File: src/rtl/axi_aw_arbiter.sv
// rtl/axi_aw_arbiter.sv - round-robin AXI AW arbiter with W-route FIFO
// Optional outstanding-write cap enabled by defining AXI_AW_ARB_OUTSTANDING_LIMIT_EN.
module axi_aw_arbiter #(
  parameter int N_SLAVES        = 4,
  parameter int AW_WIDTH        = 75,
  parameter int WFIFO_DEPTH     = 4,
  parameter int MAX_OUTSTANDING = 8
) (
  input  logic                          clk_i,
  input  logic                          rst_ni,
  input  logic [N_SLAVES-1:0]           slave_valid_i,
  input  logic [N_SLAVES*AW_WIDTH-1:0]  slave_aw_i,
  output logic [N_SLAVES-1:0]           slave_ready_o,
  output logic                          master_valid_o,
  output logic [AW_WIDTH-1:0]           master_aw_o,
  input  logic                          master_ready_i,
  output logic [$clog2(N_SLAVES)-1:0]   w_sel_o,
  output logic                          w_sel_valid_o,
  input  logic                          w_sel_pop_i,
  input  logic                          b_done_i
);

  localparam int IDX_W = $clog2(N_SLAVES);
  localparam int PTR_W = $clog2(WFIFO_DEPTH);

  typedef enum logic {IDLE, LOCKED} state_e;

  state_e           state_q, state_d;
  logic [IDX_W-1:0] rr_q, rr_d, grant_q, grant_d;
  logic [IDX_W-1:0] mem_q [WFIFO_DEPTH];
  logic [IDX_W-1:0] mem_d [WFIFO_DEPTH];
  logic [PTR_W-1:0] wr_ptr_q, wr_ptr_d, rd_ptr_q, rd_ptr_d;
  logic [PTR_W:0]   occ_q, occ_d;
  logic [IDX_W:0]   cand;
  logic [IDX_W-1:0] winner, sel;
  logic             found, hs, push, pop, blocked, fifo_full, fifo_empty;

  assign fifo_full  = (occ_q == (PTR_W+1)'(WFIFO_DEPTH));
  assign fifo_empty = (occ_q == '0);

`ifdef AXI_AW_ARB_OUTSTANDING_LIMIT_EN
  localparam int CNT_W = $clog2(MAX_OUTSTANDING + 1);
  logic [CNT_W-1:0] count_q, count_d;
  logic             dec;

  always_comb begin
    dec     = b_done_i && (count_q != '0);
    count_d = count_q;
    if (hs && !dec)      count_d = count_q + CNT_W'(1);
    else if (!hs && dec) count_d = count_q - CNT_W'(1);
  end

  always_ff @(posedge clk_i or negedge rst_ni) begin
    if (!rst_ni) count_q <= '0;
    else         count_q <= count_d;
  end

  assign blocked = fifo_full || (count_q == CNT_W'(MAX_OUTSTANDING));
`else
  logic unused_b_done;
  assign unused_b_done = b_done_i;
  assign blocked       = fifo_full;
`endif

  // Rotating priority scan starting at rr_q.
  always_comb begin
    found  = 1'b0;
    winner = '0;
    cand   = '0;
    for (int i = 0; i < N_SLAVES; i++) begin
      cand = {1'b0, rr_q} + (IDX_W+1)'(i);
      if (cand >= (IDX_W+1)'(N_SLAVES)) cand = cand - (IDX_W+1)'(N_SLAVES);
      if (!found && slave_valid_i[cand[IDX_W-1:0]]) begin
        found  = 1'b1;
        winner = cand[IDX_W-1:0];
      end
    end
  end

  // Outputs are forced quiet while reset is asserted so no handshake can slip through.
  always_comb begin
    state_d        = state_q;
    grant_d        = grant_q;
    rr_d           = rr_q;
    sel            = grant_q;
    master_valid_o = 1'b0;
    slave_ready_o  = '0;
    hs             = 1'b0;
    if (rst_ni) begin
      case (state_q)
        IDLE: begin
          if (!blocked && found) begin
            sel                   = winner;
            master_valid_o        = 1'b1;
            slave_ready_o[winner] = master_ready_i;
            if (master_ready_i) begin
              hs = 1'b1;
            end else begin
              grant_d = winner;
              state_d = LOCKED;
            end
          end
        end
        LOCKED: begin
          master_valid_o         = slave_valid_i[grant_q];
          slave_ready_o[grant_q] = master_ready_i;
          if (slave_valid_i[grant_q] && master_ready_i) begin
            hs      = 1'b1;
            state_d = IDLE;
          end
        end
        default: state_d = IDLE;
      endcase
    end
    if (hs) rr_d = (sel == IDX_W'(N_SLAVES - 1)) ? '0 : sel + IDX_W'(1);
  end

  always_comb begin
    master_aw_o = '0;
    for (int k = 0; k < N_SLAVES; k++) begin
      if (sel == IDX_W'(k)) master_aw_o = slave_aw_i[k*AW_WIDTH +: AW_WIDTH];
    end
  end

  assign push = hs;
  assign pop  = w_sel_pop_i && !fifo_empty;

  always_comb begin
    mem_d    = mem_q;
    wr_ptr_d = wr_ptr_q;
    rd_ptr_d = rd_ptr_q;
    occ_d    = occ_q;
    if (push) begin
      mem_d[wr_ptr_q] = sel;
      wr_ptr_d        = wr_ptr_q + PTR_W'(1);
    end
    if (pop) rd_ptr_d = rd_ptr_q + PTR_W'(1);
    if (push && !pop)      occ_d = occ_q + (PTR_W+1)'(1);
    else if (!push && pop) occ_d = occ_q - (PTR_W+1)'(1);
  end

  assign w_sel_valid_o = !fifo_empty;
  assign w_sel_o       = fifo_empty ? '0 : mem_q[rd_ptr_q];

  always_ff @(posedge clk_i or negedge rst_ni) begin
    if (!rst_ni) begin
      state_q  <= IDLE;
      rr_q     <= '0;
      grant_q  <= '0;
      wr_ptr_q <= '0;
      rd_ptr_q <= '0;
      occ_q    <= '0;
      for (int k = 0; k < WFIFO_DEPTH; k++) mem_q[k] <= '0;
    end else begin
      state_q  <= state_d;
      rr_q     <= rr_d;
      grant_q  <= grant_d;
      wr_ptr_q <= wr_ptr_d;
      rd_ptr_q <= rd_ptr_d;
      occ_q    <= occ_d;
      mem_q    <= mem_d;
    end
  end

endmodule

File: config.mk
export PLATFORM = asap7
export DESIGN_NAME = axi_aw_arbiter
export DESIGN_NICKNAME = d
export VERILOG_FILES = /design/src/rtl/axi_aw_arbiter.sv
export SDC_FILE = /design/constraint.sdc
export NUM_CORES = 1
export LEC_CHECK = 0
export ABC_AREA = 1
export BUFFER_PORTS_ARGS = -buffer_cell BUFx2_ASAP7_75t_R
export CORE_ASPECT_RATIO = 0.7
export CORE_UTILIZATION = 45
export CORNER = TC
export DETAILED_ROUTE_END_ITERATION = 8
export PLACE_DENSITY = 0.8
export SYNTH_ARGS = -nofsm -noshare
export SYNTH_HDL_FRONTEND = slang
export SYNTH_SLANG_ARGS = --single-unit
File: constraint.sdc
# times in ps, capacitances in fF
create_clock -name clk_i -period 500 [get_ports clk_i]
set_input_delay 100 -clock clk_i [delete_from_list [all_inputs] [get_ports clk_i]]
set_output_delay 100 -clock clk_i [all_outputs]
set_load 1 [all_outputs]
Word-level counts from Yosys, hierarchy flattened:

Cells that the tools add are included.

* bits in registers: 20
* input port bits: 309
* output and inout port bits: 83
* word-level logic and storage cells: 127

* add/sub/neg operators: 12
* $lt $le $gt $ge: 15
* equality and inequality tests: 4
* muxes and demuxes: 58
* bitwise logic cells: 6
* reductions and logical operators: 22

Operators with widths (count)
* $mux 75: 4
* $mux 2: 16
* $mux 1: 20
* $lt 2x3->1 const B: 6
* $ge 3x3->1 const B: 5
* $logic_and 1x1->1: 11
* $bmux 1 s2: 5
* $and 4x4->4: 2
* $bwmux 8: 1
* $mux 4: 2
* $pmux 4 s2: 1
* $sub 2x1->2 const B: 4
* $logic_not 1->1: 7
* $add 2x1->2 const B: 3
* $add 2x2->3 const B: 2
* $mux 3: 2
* $not 2->3: 2
* $pmux 1 s2: 3
* $bmux 2 s2: 1
* $demux 1 s2: 2
* $demux 2 s2: 1
* $eq 2x2->1 const B: 2
* $ge 2x1->1 const B: 2
* $reduce_and 4->1: 1
* 11 further kinds: 12

Longest topological paths before layout:

Gate-level depths: netlist of run 1.

* depth after elaboration: 23
* gate-level depth with buffers: 14

Worst setup path after synthesis of run 1:

No wires, ideal clock.

* path type: reg-to-output
* start point: register rr_q[0]
* end point: output port master_aw_o[18]
* data arrival time: 395.4 ps
* required time: 400.0 ps
* path slack: 4.6 ps
* cell stages (with the launch flop): 14
* path buffers: 3
* cells stage by stage: DFFASRHQNx1 BUFx3 XOR2x2 OAI21x1 NAND2x1 OAI21x1 OAI21x1 OAI21x1 INVx2 BUFx3 BUFx3 NOR3x1 NOR2x1 NAND2x1

* longest elaborated chain between the ends: 23

RTL lines
* from (decl): line 29 `logic [IDX_W-1:0] rr_q, rr_d, grant_q, grant_d;`
* from (signal assigned): line 156 `rr_q <= rr_d;`
* parallel branches: the longest is 15 deep, another holds $add 2x1->3
* $mux 2 (*): line 92 `if (!blocked && found) begin`
* $mux 2 (*): line 90 `case (state_q)`
* $mux 2 (*): line 89 `if (rst_ni) begin`
* $logic_not 2->1: line 121 `if (sel == IDX_W'(k)) master_aw_o = slave_aw_i[k*AW_WIDTH +: AW_WIDTH];`
* $mux 75 (3 in series): line 121
* $mux 75 (*): line 121
* to (decl): line 15 `output logic [AW_WIDTH-1:0] master_aw_o,`

Mark *: on every way between the ends. The select of a mux whose other input is x is not followed.

Worst setup path in the final report of run 1:

* start point: register rr_q[0]
* end point: output port master_aw_o[55]

Same word-level chain as after synthesis.

==> results.md, run 1 <==
- Worst reg2reg path depth: 12
- CP Class: reg -> out
- DIE AREA: just over 300 sq um
- Row count: 47
- Design Area, Final: 161 sq um
- Vias in the first global route: around 10,000
- Crit path from: rr_q[0]
- Diodes inserted: 0
- # setup viols final: between 70 and 80
- Syn Area/Cell: roughly 0.097 sq um
- Slew headroom: a little over two thirds
- Min Tclk post-route: 576 ps
- CTS Buf Count: 3
- Synth Register Bits: 20
- CP Data Arrival Time: ~480 ps
- Total track usage: 13.2%
- RSZ-0062 raised after global routing: yes
- Slew Limit Fails: 0
- Wire per inst: ~2.1 um
- Reg-to-Reg Start: rr_q[0]
- Clk root buf: BUFx4
- Crit start category: register
- Worst Path Required: 400 ps
- Total grt overflow: 0
- Hold-fix buffers, CTS: 0
- IO Count: roughly 400
- DRT antenna net count: 0
- Commonest non-fill, non-tap cell in the layout: BUFx2
- VDD IR max: approximately 0.0055 V
- Netlist cell types: 27
- First-pass GRT wire length: between 5000 and 6000 um
- Reg clk slew, reported paths: ~23 ps
- Leading cell types in the layout, fill and taps excluded: BUFx2 (332), INVx1 (325), NOR2x1 (240)
- Share of cells above drive strength 1: roughly two fifths
- Die Span Y: 14.9 um
- CP endpoint kind: primary output
- Setup WS post-layout: -75.6 ps
- Power Total: approximately 2.7 mW
- Final core utilization: a little under 70%
- Reg2reg setup slack: 104 ps
- Crit path to: master_aw_o[55]
- First-pass DRT Iterations: 3
- CTS tree: done
- DRC marker count from the first detailed-route iteration: between 100 and 150
- FF-to-FF End: mem_q[5]
- Fmax: around 1.7 GHz
- Synthesized area: around 110 sq um
- Clock Skew: roughly 2.8 ps
- # DRC: 0
- Max Cap Viol: 0
- PwrDens: 17,000 nW/um^2
- Failing checks: setup timing
- Yosys warns: 1
- Status: finished, violations left
- Tcrit/Tclk final: 115%
- Crit-path max FO: 6
- Fin nets: between 1,500 and 2,000
- Final Hold Fails: 0
- Area growth, synth to finish: 51.2%
- Hold slack: roughly 70 ps
- Via count: roughly 11,000
- Hold WC Path Type: in -> async
- Sequential fraction of the synthesis area: ~7.1%
- Post-detail-place hpwl: roughly 2800 um
- Starting density of the core: a little under half
- Clk Latency, worst-skew pair: 52 ps
- Clk sinks: 20
- Clock Path Buffers: 2
- Routed wire length: 3530 um
- Largest net degree at the start of global routing: 42
- Vias per cell: approximately 6.3
- Die W: between 20 and 25 um
- Post-synthesis cell count: 1,099
- Core ar.: 233 sq um
- Routability cong.: ~0.62
- Htree depth: 1
- Pleak: ~120 nW
- Post-DP Area: about 150 sq um
- PortBufs: just under 400
- Worst-Margin Slew: roughly 96 ps
## worst min-delay path by stage
| stage | from | to | slack (ps) | cells after the start |
|---|---|---|---|---|
| after floorplan | mem_q[0] | mem_q[0] | 73 | 2 |
| after CTS | rst_ni | rd_ptr_q[0] | 70 | 2 |
| after global placement | mem_q[4] | mem_q[4] | 77 | 2 |
| after global routing | rst_ni | mem_q[2] | 69 | 2 |
| after detailed placement | mem_q[3] | mem_q[3] | 77 | 2 |
| final | rst_ni | grant_q[0] | 70 | 2 |
## cells in the mapped netlist
cell type,n,share of area [%]
INVx1,327,13
NOR2x1,263,22
NOR3x1,153,23
NAND2x1,104,8.5
AOI211x1,75,12
BUFx2,46,3.1
AO21x1,25,2.0
DFFASRHQNx1,20,7.1
OAI21x1,13,1.4
AOI21x1,12,1.3
BUFx3,11,0.90
AND2x2,9,0.74
AND3x1,6,0.49
BUFx4f,6,0.66
XOR2x2,6,0.90
OR3x1,4,0.33
BUFx6f,3,0.41
OAI22x1,3,0.41
XNOR2x2,3,0.45
BUFx5,2,0.22
INVx2,2,0.11
AOI22x1,1,0.14
BUFx4,1,0.096
NAND2x2,1,0.14
NAND3x1,1,0.15
OR2x2,1,0.082
TIEHIx1,1,0.041
## metal layers
metal | share of wire, % | vias to the layer above | routed length [um] | GRT usage [%]
M7 | 0.085 | - | 3 | 0
M6 | 0.11 | 4 | 4 | 0.0843
M4 | 16 | 273 | 580 | 8.34
M2 | 30 | 5241 | 1070 | 26.0
M1 | - | 4155 | - | -
M5 | 9.1 | 8 | 322 | 6.66
M3 | 44 | 825 | 1550 | 24.1
## kinds of logic (layout without fill, tap and decap cells)
logic type                Yosys count  after routing  share of synthesized area [%]
DFF                                20             20                           7.10
AOI/OAI and AO/OA                 129            129                           17.6
buffers and inverters             398            851                           18.9
other                               1             20                         0.0410
xor gates and xnor gates            9              9                           1.35
and+or+nand+nor                   542            542                           55.0
## flip-flops by register name, indices dropped and copies added, names as in the netlist
register,flops
wr_ptr_q,2
rr_q,2
rd_ptr_q,2
occ_q,3
grant_q,2
state_q,1
mem_q,8
## stage by stage
stage	cells	setup slack, ps	setup TNS (ps)
floorplan	1118	4.56	0
global placement	1635	-25.1	-1198
detailed placement	1635	-30.3	-1288
CTS	1654	-67.7	-4702
global route	1665	-89.9	-6197
finish	1665	-75.6	-5086
## timing repair
| action | 4_1_cts | 5_1_grt |
|---|---|---|
| setup endpoints to repair | 79 | 79 |
| gates resized for setup | 111 | 91 |
| setup buffers | 12 | 9 |
| pin swaps | 58 | 68 |
| gates cloned | 5 | 3 |
## critical path, stage by stage, from the launching register on
cell and delay, ps:
DFFASRHQNx1 80, BUFx6f 33, NAND2x1 23, INVx1 20, OAI21x1 21, NAND2x1 17, BUFx3 24, NOR3x2 16
NOR3x1 17, AOI21x1 24, BUFx10 31, BUFx12f 21, BUFx6f 24, NOR3x2 14, NOR2x1 18, NAND2x1 10
BUFx2 20
## layout make-up
| class | instances | area [sq um] |
|---|---|---|
| multi-input combinational | 680 | 86.2 |
| fill | 1028 | 71.5 |
| timing repair buffer | 518 | 49.2 |
| inverter | 329 | 14.5 |
| sequential | 20 | 7.58 |
| tap | 94 | 2.74 |
| tie | 20 | 0.875 |
| clock buffer | 3 | 0.306 |
| clock inverter | 1 | 0.0729 |
## report_power, final
part	switching [mW]	leakage (nW)	internal (mW)
combinational	1.40	120	1.21
clock	0.0151	0.435	0.0117
sequential	0.0265	3.52	0.0842
No activity file was read; power rests on OpenSTA's default activity.
==> inputs of run 2 (changes only) <==
CTS_BUF_LIST = BUFx16f_ASAP7_75t_R   (was default)
==> results.md, run 2 (same netlist as run 1, synthesis figures left out) <==
- Hold WC Path Type: reg -> reg
- Max Cap Viol: 0 (unchanged)
- Pleak: 123 nW (-1.2%)
- Via count: 10,500 (-0.086%)
- PortBufs: 390 (unchanged)
- Row count: 47 (unchanged)
- IO Count: 392 (unchanged)
- Tcrit/Tclk final: 112% (-3.5 points)
- Clk root buf: BUFx16f
- Reg2reg setup slack: 102 ps (-2 ps)
- Worst Path Required: 400 ps (about the same)
- Design Area, Final: 161 sq um (-0.29%)
- Total grt overflow: 0 (unchanged)
- Die W: 20.4 um (unchanged)
- Failing checks: setup timing
- PwrDens: 17,000 nW/um^2 (-0.28%)
- Clk pwr share: 2.2% (+1.2 points)
- DIE AREA: 304 sq um (unchanged)
- CP endpoint kind: primary output
- Min Tclk post-route: 558 ps (-17.6 ps)
- Clk Latency, worst-skew pair: 36 ps (-16 ps)
- RSZ-0062 raised after global routing: yes
- Crit start category: register
- Wire per inst: 2.09 um (-1.1%)
- M3 Resource Use GR: 24.2% (+0.079 points)
- Core ar.: 233 sq um (unchanged)
- Max reg flops: 8 (unchanged)
- CP Class: reg -> out
- CTS tree: done
- Part of the power in registers: 4.1% (about the same)
- Worst Hold Depth: 2
- CTS Buf Count: 3 (unchanged)
- Clk sinks: 20 (unchanged)
- Reg clk slew, reported paths: 10 ps (-13 ps)
- Post-detail-place hpwl: 2760 um (unchanged)
- Setup WS post-layout: -58.0 ps (+17.6 ps)
- Worst reg2reg path depth: 11 (-1)
- Vias per cell: 6.30 (about the same)
- VDD IR max: 0.00543 V (-1.7%)
- Final core utilization: 69.1% (-0.20 points)
- Biggest regs: mem_q x8, occ_q x3
- Starting density of the core: 45.8% (unchanged)
- Worst-Margin Slew: 96.1 ps (+0.151 ps)
- Slew Limit Fails: 0 (unchanged)
- Status: finished, violations left
- # DRC: 0 (unchanged)
- Final Hold Fails: 0 (unchanged)
- Gr busiest metal: M2
- Routability cong.: 0.615 (unchanged)
- DRT antenna net count: 0 (unchanged)
- P_sw: 1.44 mW (-0.46%)
- Htree depth: 1 (unchanged)
- Hold-fix buffers, CTS: 0 (unchanged)
- # setup viols final: 75 (-5.1%)
- Fmax: 1.79 GHz (+3.2%)
- Share of cells above drive strength 1: 38.9% (-0.25 points)
- Vias in the first global route: 10,400 (+0.27%)
- Clock Skew: 1.58 ps (-1.19 ps)
- DRC marker count from the first detailed-route iteration: 128 (-6.6%)
- Total track usage: 13.2% (+0.043 points)
- Slew headroom: 70.0% (about the same)
- Comb pwr share: 93.7% (-1.3 points)
- Cell-internal power: 1.29 mW (-0.68%)
- Clock Path Buffers: 2 (unchanged)
- Post-DP Area: 145 sq um (unchanged)
- First-pass DRT Iterations: 4 (+1)
- M4 Use GR: 8.30% (-0.039 points)
- Crit-path max FO: 17 (+11)
- Leading cell types in the layout, fill and taps excluded: BUFx2 (343), INVx1 (325), NOR2x1 (248)
- GR Util M2: 26.1% (+0.16 points)
- First-pass GRT wire length: 5170 um (+0.39%)
- Die Span Y: 14.9 um (unchanged)
- Routed wire length: 3490 um (-1.1%)
- CP Data Arrival Time: 458 ps (-18 ps)
- Diodes inserted: 0 (unchanged)
- Most flops, register: mem_q
- Net Sw Frac: 52.6% (+0.055 points)
- Fin nets: 1,881 (unchanged)
- Commonest non-fill, non-tap cell in the layout: BUFx2
- Hold slack: 78.4 ps (+7.97 ps)
- Largest net degree at the start of global routing: 42 (unchanged)
- Area growth, synth to finish: 50.8%
-- run 2: cell types whose count changed in the layout (fill, tap and decap cells not counted) --
| cell | previous run | this run |
|---|---|---|
| BUFx10 | 5 | 4 |
| BUFx12f | 37 | 30 |
| BUFx16f | 0 | 3 |
| BUFx2 | 332 | 343 |
| BUFx3 | 112 | 104 |
| BUFx4 | 4 | 1 |
| BUFx4f | 5 | 4 |
| BUFx6f | 26 | 32 |
| NOR2x1 | 240 | 248 |
| NOR2x2 | 23 | 15 |
| NOR3x1 | 109 | 105 |
| NOR3x2 | 44 | 48 |
-- run 2: worst paths after layout --
path                       startpoint               to
max                           rr_q[0]  master_aw_o[26]
min                          mem_q[3]         mem_q[3]
min reg2reg                  mem_q[3]         mem_q[3]
max reg2reg                   rr_q[0]         occ_q[0]
min in group asynchronous      rst_ni         mem_q[3]
max in group asynchronous      rst_ni         mem_q[0]
-- run 2: critical path, stage by stage, from the launching register on --
cell and delay [ps]:
DFFASRHQNx1 76, INVx2 31, NAND2x1 18, NAND2x1 21, NOR2x1 22, NAND2x1 27, NOR2x1 17, OAI21x1 20
OAI21x1 19, BUFx6f 25, BUFx12f 20, BUFx6f 30, AOI211x1 25, NOR2x1 20, NAND2x1 16, BUFx2 20
-- run 2: cell type report --
class | count | area (sq um)
multi-input combinational | 680 | 86.2
fill | 1014 | 72.0
timing repair buffer | 518 | 48.0
inverter | 329 | 14.5
sequential | 20 | 7.58
tap | 94 | 2.74
clock buffer | 3 | 0.962
tie | 20 | 0.875
clock inverter | 1 | 0.0729
-- run 2: per-layer routing --
metal | wire [um] | vias up
M7 | 0 | -
M6 | 2 | 0
M5 | 310 | 2
M4 | 584 | 267
M3 | 1550 | 853
M2 | 1040 | 5227
M1 | - | 4148
-- run 2: what timing repair did --
action / CTS / global route
resized for setup: 107 / 64
setup buffers: 11 / 11
gates cloned: 5 / 1
pin swaps: 54 / 47
setup endpoints to repair: 75 / 79
-- run 2: per-stage QoR --
| step | setup TNS (ps) | setup WS (ps) | instances | total power [mW] |
|---|---|---|---|---|
| global route | -4707 | -72.4 | 1665 | 2.83 |
| CTS | -3210 | -48.0 | 1654 | 2.57 |
| floorplan | 0 | 4.56 | 1118 | 1.56 |
| finish | -3635 | -58.0 | 1665 | 2.73 |
| detailed placement | -1288 | -30.3 | 1635 | 2.20 |
| global placement | -1198 | -25.1 | 1635 | 2.18 |
-- run 2: power by group through the flow --
stage,Combinational (mW),Clock [mW],Sequential (mW)
3_3_place_gp,2.07,0,0.111
3_5_place_dp,2.09,0,0.111
2_1_floorplan,1.45,0,0.106
4_1_cts,2.40,0.0613,0.111
5_1_grt,2.65,0.0624,0.113
6_report,2.56,0.0611,0.112
